$ cat src/rtl/lsu_pkg.sv
// Shared definitions for the load/store sequencer: FSM states, funct3 size codes,
// the IO window base and the default IO ack wait limit.
package lsu_pkg;

  typedef enum logic [1:0] {
    IDLE    = 2'd0,
    MEM_RD  = 2'd1,
    IO_REQ  = 2'd2,
    IO_DONE = 2'd3
  } lsu_state_e;

  localparam logic [2:0] F3_B  = 3'd0;
  localparam logic [2:0] F3_H  = 3'd1;
  localparam logic [2:0] F3_W  = 3'd2;
  localparam logic [2:0] F3_BU = 3'd4;
  localparam logic [2:0] F3_HU = 3'd5;

  localparam logic [15:0] IO_BASE            = 16'hFFFF;
  localparam int          IO_TIMEOUT_DEFAULT = 255;

endpackage

$ cat src/rtl/lsu_io_ctrl_if.sv
// Data-side bus bundle of the sequencer: the BRAM byte-lane port and the IO handshake.
// master = sequencer side, slave = memory/IO side.
interface lsu_io_ctrl_if #(
  parameter int DMEM_AW = 14
);
  logic               dmem_en;
  logic [3:0]         dmem_we;
  logic [DMEM_AW-1:0] dmem_addr;
  logic [31:0]        dmem_wdata;
  logic [31:0]        dmem_rdata;

  logic               io_req;
  logic               io_we;
  logic [15:0]        io_addr;
  logic [31:0]        io_wdata;
  logic [3:0]         io_be;
  logic               io_ack;
  logic [31:0]        io_rdata;

  modport master (
    output dmem_en, dmem_we, dmem_addr, dmem_wdata,
    output io_req, io_we, io_addr, io_wdata, io_be,
    input  dmem_rdata, io_ack, io_rdata
  );

  modport slave (
    input  dmem_en, dmem_we, dmem_addr, dmem_wdata,
    input  io_req, io_we, io_addr, io_wdata, io_be,
    output dmem_rdata, io_ack, io_rdata
  );
endinterface

$ cat src/rtl/lsu_align.sv
// Combinational byte-lane helper: store lane/data encode plus misalignment flag on
// the live request, and load shift/extend on the latched offset and size.
module lsu_align
  import lsu_pkg::*;
(
  input  logic [2:0]  enc_funct3,
  input  logic [1:0]  enc_off,
  input  logic [31:0] store_data,
  output logic        misaligned,
  output logic [3:0]  lane_we,
  output logic [31:0] lane_data,
  input  logic [2:0]  dec_funct3,
  input  logic [1:0]  dec_off,
  input  logic [31:0] load_word,
  output logic [31:0] load_data
);

  logic [31:0] shifted;

  always_comb begin
    misaligned = (((enc_funct3 == F3_H) || (enc_funct3 == F3_HU)) && enc_off[0]) ||
                 ((enc_funct3 == F3_W) && (enc_off != 2'd0));
    // Replicated data lets the lane enables alone pick the bytes that land.
    case (enc_funct3[1:0])
      2'b00: begin
        lane_we   = 4'b0001 << enc_off;
        lane_data = {4{store_data[7:0]}};
      end
      2'b01: begin
        lane_we   = 4'b0011 << enc_off;
        lane_data = {2{store_data[15:0]}};
      end
      default: begin
        lane_we   = 4'hF;
        lane_data = store_data;
      end
    endcase
  end

  always_comb begin
    shifted = load_word >> {dec_off, 3'b000};
    case (dec_funct3)
      F3_B:    load_data = {{24{shifted[7]}}, shifted[7:0]};
      F3_H:    load_data = {{16{shifted[15]}}, shifted[15:0]};
      F3_BU:   load_data = {24'd0, shifted[7:0]};
      F3_HU:   load_data = {16'd0, shifted[15:0]};
      default: load_data = shifted;
    endcase
  end

endmodule

$ cat src/rtl/lsu_io_ctrl.sv
// Load/store sequencer between the decoder and the data BRAM / IO bus; stalls the core
// until the access completes. Define IO_TIMEOUT_EN to bound the IO ack wait by IO_TIMEOUT.
module lsu_io_ctrl
  import lsu_pkg::*;
#(
  parameter int DMEM_AW    = 14,
  parameter int IO_TIMEOUT = IO_TIMEOUT_DEFAULT
) (
  input  logic         clk,
  input  logic         rst,
  input  logic         mem_read,
  input  logic         mem_write,
  input  logic         io_read,
  input  logic         io_write,
  input  logic [31:0]  addr,
  input  logic [2:0]   funct3,
  input  logic [31:0]  wdata,
  output logic         stall,
  output logic         done,
  output logic [31:0]  rdata,
  output logic         err,
  lsu_io_ctrl_if.master bus
);

  lsu_state_e  state_reg, state_next;
  logic [1:0]  off_reg;
  logic [2:0]  f3_reg;
  logic [15:0] io_addr_reg;
  logic [31:0] io_wdata_reg;
  logic [3:0]  io_be_reg;
  logic        io_we_reg;
  logic [31:0] io_data_reg;

  logic        latch_io, latch_rd, take_ack;
  logic        misaligned;
  logic [3:0]  lane_we;
  logic [31:0] lane_data, load_word, load_data;

  wire unused_addr_hi = ^addr[31:16];

`ifdef IO_TIMEOUT_EN
  localparam int TO_W = ($clog2(IO_TIMEOUT + 1) > 8) ? $clog2(IO_TIMEOUT + 1) : 8;
  logic [TO_W-1:0] to_cnt_reg;
  logic            to_flag_reg;
  logic            to_hit;
`else
  localparam int unused_io_timeout = IO_TIMEOUT;
`endif

  assign load_word = (state_reg == MEM_RD) ? bus.dmem_rdata : io_data_reg;

  lsu_align u_align (
    .enc_funct3 (funct3),
    .enc_off    (addr[1:0]),
    .store_data (wdata),
    .misaligned (misaligned),
    .lane_we    (lane_we),
    .lane_data  (lane_data),
    .dec_funct3 (f3_reg),
    .dec_off    (off_reg),
    .load_word  (load_word),
    .load_data  (load_data)
  );

  always_comb begin
    state_next      = state_reg;
    latch_io        = 1'b0;
    latch_rd        = 1'b0;
    take_ack        = 1'b0;
`ifdef IO_TIMEOUT_EN
    to_hit          = 1'b0;
`endif
    stall           = 1'b0;
    done            = 1'b0;
    err             = 1'b0;
    rdata           = '0;
    bus.dmem_en     = 1'b0;
    bus.dmem_we     = '0;
    bus.dmem_addr   = '0;
    bus.dmem_wdata  = '0;
    bus.io_req      = 1'b0;
    bus.io_we       = 1'b0;
    bus.io_addr     = '0;
    bus.io_wdata    = '0;
    bus.io_be       = '0;

    // Reset forces every output low even while strobes are asserted.
    if (!rst) begin
      case (state_reg)
        IDLE: begin
          if (io_write || io_read || mem_write || mem_read) begin
            if (misaligned) begin
              done = 1'b1;
              err  = 1'b1;
            end else if (io_write || io_read) begin
              stall      = 1'b1;
              latch_io   = 1'b1;
              state_next = IO_REQ;
            end else if (mem_write) begin
              bus.dmem_en    = 1'b1;
              bus.dmem_we    = lane_we;
              bus.dmem_addr  = addr[DMEM_AW+1:2];
              bus.dmem_wdata = lane_data;
              done           = 1'b1;
            end else begin
              bus.dmem_en   = 1'b1;
              bus.dmem_addr = addr[DMEM_AW+1:2];
              stall         = 1'b1;
              latch_rd      = 1'b1;
              state_next    = MEM_RD;
            end
          end
        end
        MEM_RD: begin
          done       = 1'b1;
          rdata      = load_data;
          state_next = IDLE;
        end
        IO_REQ: begin
          stall        = 1'b1;
          bus.io_req   = 1'b1;
          bus.io_we    = io_we_reg;
          bus.io_addr  = io_addr_reg;
          bus.io_wdata = io_wdata_reg;
          bus.io_be    = io_be_reg;
          if (bus.io_ack) begin
            take_ack   = 1'b1;
            state_next = IO_DONE;
`ifdef IO_TIMEOUT_EN
          end else if (to_cnt_reg == TO_W'(IO_TIMEOUT - 1)) begin
            to_hit     = 1'b1;
            state_next = IO_DONE;
`endif
          end
        end
        default: begin
          done       = 1'b1;
          rdata      = io_we_reg ? '0 : load_data;
`ifdef IO_TIMEOUT_EN
          err        = to_flag_reg;
`endif
          state_next = IDLE;
        end
      endcase
    end
  end

  always_ff @(posedge clk) begin
    if (rst) begin
      state_reg    <= IDLE;
      off_reg      <= '0;
      f3_reg       <= '0;
      io_addr_reg  <= '0;
      io_wdata_reg <= '0;
      io_be_reg    <= '0;
      io_we_reg    <= 1'b0;
      io_data_reg  <= '0;
    end else begin
      state_reg <= state_next;
      if (latch_io || latch_rd) begin
        off_reg <= addr[1:0];
        f3_reg  <= funct3;
      end
      if (latch_io) begin
        io_addr_reg  <= addr[15:0];
        io_wdata_reg <= lane_data;
        io_be_reg    <= lane_we;
        io_we_reg    <= io_write;
      end
      if (take_ack) io_data_reg <= bus.io_rdata;
`ifdef IO_TIMEOUT_EN
      if (to_hit) io_data_reg <= '0;
`endif
    end
  end

`ifdef IO_TIMEOUT_EN
  // Counts IO_REQ cycles without ack; an ack on the limit cycle takes precedence.
  always_ff @(posedge clk) begin
    if (rst || latch_io) begin
      to_cnt_reg  <= '0;
      to_flag_reg <= 1'b0;
    end else if ((state_reg == IO_REQ) && !take_ack) begin
      to_cnt_reg  <= to_cnt_reg + TO_W'(1);
      to_flag_reg <= to_hit;
    end
  end
`endif

endmodule

$ cat src/flat_wrapper.sv
// flat-port wrapper written by rule: the top's interface ports become plain ports
module lsu_io_ctrl_flat import lsu_pkg::*;
#(
  parameter int DMEM_AW    = 14,
  parameter int IO_TIMEOUT = IO_TIMEOUT_DEFAULT
)
  (clk, rst, mem_read, mem_write, io_read, io_write, addr, funct3, wdata, stall, done, rdata, err, bus_dmem_en, bus_dmem_we, bus_dmem_addr, bus_dmem_wdata, bus_io_req, bus_io_we, bus_io_addr, bus_io_wdata, bus_io_be, bus_dmem_rdata, bus_io_ack, bus_io_rdata);
  lsu_io_ctrl_if #(.DMEM_AW(DMEM_AW)) bus_i ();
  input  logic clk;
  input  logic rst;
  input  logic mem_read;
  input  logic mem_write;
  input  logic io_read;
  input  logic io_write;
  input  logic [31:0] addr;
  input  logic [2:0] funct3;
  input  logic [31:0] wdata;
  output logic stall;
  output logic done;
  output logic [31:0] rdata;
  output logic err;
  output wire logic [$bits(bus_i.dmem_en)-1:0] bus_dmem_en;
  output wire logic [$bits(bus_i.dmem_we)-1:0] bus_dmem_we;
  output wire logic [$bits(bus_i.dmem_addr)-1:0] bus_dmem_addr;
  output wire logic [$bits(bus_i.dmem_wdata)-1:0] bus_dmem_wdata;
  output wire logic [$bits(bus_i.io_req)-1:0] bus_io_req;
  output wire logic [$bits(bus_i.io_we)-1:0] bus_io_we;
  output wire logic [$bits(bus_i.io_addr)-1:0] bus_io_addr;
  output wire logic [$bits(bus_i.io_wdata)-1:0] bus_io_wdata;
  output wire logic [$bits(bus_i.io_be)-1:0] bus_io_be;
  input wire logic [$bits(bus_i.dmem_rdata)-1:0] bus_dmem_rdata;
  input wire logic [$bits(bus_i.io_ack)-1:0] bus_io_ack;
  input wire logic [$bits(bus_i.io_rdata)-1:0] bus_io_rdata;
  assign bus_dmem_en = bus_i.dmem_en;
  assign bus_dmem_we = bus_i.dmem_we;
  assign bus_dmem_addr = bus_i.dmem_addr;
  assign bus_dmem_wdata = bus_i.dmem_wdata;
  assign bus_io_req = bus_i.io_req;
  assign bus_io_we = bus_i.io_we;
  assign bus_io_addr = bus_i.io_addr;
  assign bus_io_wdata = bus_i.io_wdata;
  assign bus_io_be = bus_i.io_be;
  assign bus_i.dmem_rdata = bus_dmem_rdata;
  assign bus_i.io_ack = bus_io_ack;
  assign bus_i.io_rdata = bus_io_rdata;
  lsu_io_ctrl #(.DMEM_AW(DMEM_AW), .IO_TIMEOUT(IO_TIMEOUT)) u_core (.clk(clk), .rst(rst), .mem_read(mem_read), .mem_write(mem_write), .io_read(io_read), .io_write(io_write), .addr(addr), .funct3(funct3), .wdata(wdata), .stall(stall), .done(done), .rdata(rdata), .err(err), .bus(bus_i));
endmodule
$ cat config.mk
export PLATFORM = ihp-sg13g2
export DESIGN_NAME = lsu_io_ctrl_flat
export DESIGN_NICKNAME = d
export VERILOG_FILES = /design/src/rtl/lsu_pkg.sv /design/src/rtl/lsu_io_ctrl_if.sv /design/src/rtl/lsu_align.sv /design/src/rtl/lsu_io_ctrl.sv /design/src/flat_wrapper.sv
export SDC_FILE = /design/constraint.sdc
export NUM_CORES = 1
export LEC_CHECK = 0
export BUFFER_PORTS_ARGS = -buffer_cell sg13g2_buf_2
export CORE_AREA = 18 18 231 234
export CTS_BUF_LIST = sg13g2_buf_4 sg13g2_buf_8
export DETAILED_ROUTE_END_ITERATION = 12
export DIE_AREA = 0 0 249 252
export SYNTH_ARGS = -nofsm -noshare
export SYNTH_HDL_FRONTEND = slang
export SYNTH_SLANG_ARGS = --single-unit
$ cat constraint.sdc
create_clock -name clk -period 1.75 [get_ports clk]
set_clock_uncertainty 0.2 [all_clocks]
set_input_delay 0.0875 -clock clk [delete_from_list [all_inputs] [get_ports clk]]
set_output_delay 0.0875 -clock clk [all_outputs]
set_load 0.02 [all_outputs]
==> out/qor.txt, run 1 <==
outcome = complete, but fails checks
failing checks = max-fanout violations
sw frac = 20.3%
Worst Slack Setup Final = 0.0124 ns
Placed Instances = 1162
crit path launch type = flop
max cap viols = 0
Mapped Avg Cell Area = 14.2 µm²
Crit-path slowest cell = mux2_2
initial antenna violation count = 0
sw power = 0.00107 W
starting DRC count in detailed routing = 343
area post-placement = 14300 µm²
clock sink count = 92
combinational share of power = 18.1%
worst hold path type = in2reg
Via Count = 6925
P&R area growth vs syn = 51.4%
Tcrit/Tclk final = 99.3%
Finished Cell Area = 16900 µm²
largest net degree at the start of global routing = 17
die width = 249 µm
Top cell by count, worst path = buf_16
CTS max path bufs = 2
sequential share of the synthesized area = 40.3%
logic depth of the worst path, buffers included = 9
RSZ-0062 raised after global routing = yes
Ys Warns = 1
pwr dens = 312 nW/µm²
Yosys top cell by area = dfrbpq_1
final core occ = 37.6%
Worst Max-Slew Pin Slew = 0.245 ns
tap cells = 0
Mapped Cells = 787
CTS tree = done
Initial DRT Pass Iterations = 4
top cell family by delay on the critical path = buffers and inverters
ratio of cells with drive above 1 in the final layout = 28.4%
critical path, cell by cell = nor2b_2 -> buf_8 -> buf_16 -> buf_16 -> mux2_2 -> mux2_1 -> a22oi_1 -> o21ai_1 -> buf_2
Max Slew Vio Count = 0
Critical Path Start = u_core.state_reg[0]
Achievable Freq = 0.576 GHz
GRT Residual Overflow = 0
Final setup viols = 0
Yosys reg bits = 92
Pint = 0.00421 W
CTS Buf Count = 17
Hold Crit Depth = 5
die area = 62700 µm²
max-fanout violation count = 1
dominant synthesized flop cell = dfrbpq_1
Worst Path Required = 1.46 ns
Hold Vio Cnt, Final = 0
P_leak = 1860 nW
max incr delay on CP = 0.19 ns
Worst Path Arrival = 1.45 ns
total power = 0.00529 W
Die H = 252 µm
H-tree depth = 4
number of global-route vias before repair = 6977
Yosys cell types = 27
Sequential Power Share = 57.5%
FF-to-FF End = u_core.io_wdata_reg[11]
top cells by area, synth = dfrbpq_1 40%, mux2_1 12%, nand2_1 9.6%, and2_1 8.5%, a21oi_1 7.5%
fin cells = 1284
Global Route Usage Sum = 7.46%
clk slew on worst S/H paths = 0.03 ns
Ant. Diodes = 0
Critical Path Sink Type = output pin
nets = 1420
DRC = 0
IO buf count = 261
routed vias/inst = 5.39
peak supply drop = 0.00774 V
Rows = 56
clock power share = 24.4%
final wirelength = 36000 µm
Antenna Nets Post-Route = 0
min cycle time layout = 1.74 ns
wire per inst = 28.0 µm
Max transition margin = 90.2%
clock root cell = buf_8
core area = 45000 µm²
DP HPWL = 28900 µm
R2R depth = 8
Worst Setup EP = rdata[13]
Clock Latency Late Sink = 0.23 ns
FF-to-FF setup slack = 0.18 ns
top-area cell type share of the netlist area = 40.3%
FF-to-FF Start = u_core.state_reg[1]
Cell Area, Synth = 11200 µm²
first-pass GRT wire length = 52400 µm
dpl ws = 0.0624 ns
Starting Density = 24.8%
gpl congestion = 0.564
Worst Path Buf+Inv = 4
WS Path Type = reg2out
# IOs = 278
crit-path max FO = 8
## stage by stage
stage | hold WS (ns) | setup TNS (ns)
2_1_floorplan | -0.00674 | 0
3_3_place_gp | 0.0605 | 0
3_5_place_dp | 0.0664 | 0
4_1_cts | 0.0000120 | -0.00432
5_1_grt | 0.00460 | -1.15
6_report | 0.00738 | 0
## placed cells by master (no fill, tap or decap), types with 6 or more instances in the layout
| cell | instances |
|---|---|
| nand4_1 | 6 |
| buf_8 | 42 |
| mux2_1 | 65 |
| inv_1 | 16 |
| o21ai_1 | 27 |
| nor2b_1 | 10 |
| nand2b_1 | 18 |
| a22oi_1 | 11 |
| dlygate4sd3_1 | 82 |
| mux2_2 | 10 |
| dfrbpq_1 | 92 |
| and2_1 | 104 |
| a21oi_1 | 72 |
| buf_4 | 7 |
| nor2_1 | 68 |
| nor3_1 | 22 |
| nand2_1 | 146 |
| buf_1 | 77 |
| tiehi | 92 |
| buf_2 | 267 |
| a21oi_2 | 21 |
## power by group through the flow
stage	combinational [W]	clock, W	sequential [W]
floorplan	0.000486	0	0.00305
global placement	0.000748	0	0.00307
detailed placement	0.000756	0	0.00307
CTS	0.000897	0.00134	0.00304
global route	0.00104	0.00141	0.00305
finish	0.000956	0.00129	0.00304
## synthesized netlist by cell type (3+ instances only)
cell type and count:
nand4_1 6, a22oi_1 11, nand2b_1 18, nor2_2 3
nand2_1 148, dfrbpq_1 92, buf_4 4, buf_1 50
nor3_1 22, nor2b_1 11, buf_8 4, nor2_1 69
and2_1 105, or2_1 3, buf_2 19, inv_1 12
a21oi_1 93, mux2_1 75, o21ai_1 27
## worst register-to-register path, stage by stage, from the launching register on
cell	delay (ns)
dfrbpq_1	0.18
buf_2	0.11
nor3_2	0.12
buf_2	0.12
and4_1	0.21
buf_1	0.20
buf_1	0.16
nor2_1	0.05
nor3_1	0.09
## per-layer routing
metal,track usage (%),wire (µm)
Metal4,0.252,1490
Metal3,10.8,14200
Metal2,19.7,20300
Metal5,0,0
## final cells by class
type | count | area, µm²
fillers | 2933 | 28100
inverters | 12 | 65.3
flip-flops and latches | 92 | 4510
multi-input cells | 605 | 6070
tie cells | 92 | 668
repair buffers | 462 | 5190
clock inverters | 4 | 21.8
clock buffers | 17 | 401
## kinds of logic (layout without fill, tap and decap cells)
family | Yosys count | in the layout | synth area share, %
other | 1 | 92 | 0.0649
AND/OR/NAND/NOR | 395 | 395 | 29.0
buffers and inverters | 89 | 495 | 6.74
AO/OA/AOI/OAI | 133 | 133 | 11.0
multiplexers | 77 | 77 | 12.9
flip-flops | 92 | 92 | 40.3
## how the worst min path moves through the flow
stage / from / endpoint / slack, ns
finish: addr[0] / u_core.io_be_reg[0] / 0.007
global route: wdata[31] / u_core.io_wdata_reg[31] / 0.005
CTS: bus_io_ack / u_core.io_data_reg[10] / 0.00001
detailed placement: bus_io_rdata[5] / u_core.io_data_reg[5] / 0.07
global placement: bus_io_rdata[2] / u_core.io_data_reg[2] / 0.06
floorplan: addr[10] / u_core.io_addr_reg[10] / -0.007
## timing repair
action / CTS / global route
resized for setup: 27 / 81
pin swaps: 7 / 18
gates cloned: 0 / 0
hold buffers: 82 / 0
hold endpoints to repair: 81 / 0
setup buffers: 7 / 12
endpoints found under the setup margin: 89 / 95
(Power assumes the default switching activity.)
==> run 2, diff against run 1 <==
HOLD_SLACK_MARGIN = 0.15   (was unset)
clock period = 1.45 ns   (was 1.75 ns; I/O delays follow)
==> run 2 against run 1 <==
The run ends with max-fanout violations, negative setup slack unresolved; register-to-register slack lost 0.28 ns; via count up 10%; wire length rose by 11%; global-route usage rose by 0.58 points; final area increased by 18%; die area unchanged; non-clock buffer count is 126 higher; critical path depth up 2; sequential power grew 21%; core utilization grew 6.7 points; critical path type unchanged; critical endpoint is now rdata[2]; largest power group unchanged.
==> out/qor.txt, run 2 (synthesis gave the netlist of run 1 again) <==
gpl congestion = 0.569
failing checks = max-fanout violations, negative setup slack
HP Start = rst
Crit-path slowest cell = dfrbpq_1
critical path, cell by cell = nor2b_2 -> buf_8 -> buf_8 -> buf_16 -> buf_1 -> mux2_1 -> buf_1 -> and2_1 -> o21ai_1 -> a21oi_2 -> buf_8
Starting Density = 24.8%
Hold Vio Cnt, Final = 0
clk slew on worst S/H paths = 0.03 ns
Setup TNS = -15.96 ns
wire per inst = 28.4 µm
nets = 1546
R2R depth = 11
Achievable Freq = 0.570 GHz
starting DRC count in detailed routing = 583
hold worst-path end = u_core.io_we_reg
Worst Path Buf+Inv = 6
pwr dens = 338 nW/µm²
logic depth of the worst path, buffers included = 11
FF-to-FF setup slack = -0.10 ns
Worst Path Arrival = 1.48 ns
clock sink count = 92
RSZ-0062 raised after global routing = yes
Top cell by count, worst path = buf_8
top cell family by delay on the critical path = buffers and inverters
fin cells = 1410
tap cells = 0
Max Slew Vio Count = 0
die width = 249 µm
IO buf count = 261
P_leak = 1760 nW
commonest non-fill, non-tap cell in the layout = buf_2
DP HPWL = 29500 µm
outcome = complete, but fails checks
crit path launch type = flop
# IOs = 278
Worst Slack Setup Final = -0.304 ns
min cycle time layout = 1.75 ns
Rows = 56
first-pass GRT wire length = 57200 µm
Worst Max-Slew Pin Slew = 0.268 ns
clock root cell = buf_8
CTS max path bufs = 2
Tcrit/Tclk final = 121%
Die H = 252 µm
Hold Crit Depth = 6
number of global-route vias before repair = 7789
H-tree depth = 4
DRC = 0
final wirelength = 40000 µm
CTS tree = done
Antenna Nets Post-Route = 0
total power = 0.00674 W
core area = 45000 µm²
Global Route Usage Sum = 8.04%
final core occ = 44.3%
FF-to-FF End = u_core.io_be_reg[0]
CTS Buf Count = 17
initial antenna violation count = 0
peak supply drop = 0.0168 V
Final setup viols = 125
Critical Path Sink Type = output pin
WS Path Type = reg2out
# fillers = 2693
max-fanout violation count = 1
Clock Latency Late Sink = 0.23 ns
FF-to-FF Start = u_core.state_reg[0]
number of buffers inserted by hold repair at cts = 168
GRT Residual Overflow = 0
P&R area growth vs syn = 78.4%
commonest cells after routing, fill and taps aside = 224 x buf_2, 166 x dlygate4sd3_1, 136 x nand2_1
largest net degree at the start of global routing = 17
Max transition margin = 89.3%
Placed Instances = 1191
Worst Path Required = 1.18 ns
die area = 62700 µm²
Initial DRT Pass Iterations = 4
Ant. Diodes = 0
worst hold path type = in2reg
routed vias/inst = 5.40
ratio of cells with drive above 1 in the final layout = 31.9%
worst hold slack = 0.0569 ns
crit-path max FO = 8
Via Count = 7616
max incr delay on CP = 0.18 ns
max cap viols = 0
Critical Path Start = u_core.state_reg[0]
-- run 2: power breakdown --
part / switching (W) / internal [W] / total, W
Clock: 0.000716 / 0.000863 / 0.00158
Sequential: 0.0000472 / 0.00362 / 0.00367
Combinational: 0.000631 / 0.000864 / 0.00150
Total: 0.00139 / 0.00535 / 0.00674
-- run 2: worst max path at each step --
| stage | end | slack (ns) |
|---|---|---|
| after floorplan | rdata[20] | -0.02 |
| after global placement | rdata[19] | -0.11 |
| after detailed placement | rdata[21] | -0.11 |
| after CTS | rdata[31] | -0.26 |
| after global routing | rdata[2] | -0.38 |
| final | rdata[2] | -0.30 |
-- run 2: repair_timing --
action / 4_1_cts / 5_1_grt
gates resized for setup: 76 / 151
pin swaps: 13 / 40
gates cloned: 0 / 0
setup endpoints to repair: 138 / 229
hold endpoints to repair: 91 / 1
setup buffers: 17 / 18
-- run 2: worst register-to-register path, stage by stage (launching register included) --
cell and delay (ns):
dfrbpq_1 0.17, buf_2 0.10, nor3_2 0.14, buf_1 0.10
buf_2 0.07, buf_1 0.06, and4_2 0.18, buf_8 0.11
buf_8 0.09, buf_8 0.07, nor2_1 0.03, nor3_1 0.10
-- run 2: stage by stage --
step                      setup WS [ns]  cell area (µm²)
after floorplan                 -0.0180            11800
after CTS                        -0.260            18500
final                            -0.304            19900
after global placement           -0.110            14800
after detailed placement         -0.109            14800
after global routing             -0.380            19900
-- run 2: layout make-up --
cell class	instances	area, µm²	area share, %
clock buffers	17	401	2.01
clock inverters	4	21.8	0.109
inverters	12	65.3	0.328
multi-input cells	605	6250	31.3
flip-flops and latches	92	4510	22.6
tie cells	92	668	3.35
repair buffers	588	8030	40.3
-- run 2: layer usage --
metal | vias up | wire length (µm) | track usage, %
Metal2 | 3533 | 21400 | 20.5
Metal4 | 0 | 2900 | 0.965
Metal1 | 3818 | - | -
Metal3 | 265 | 15700 | 11.6
Metal5 | - | 0 | 0
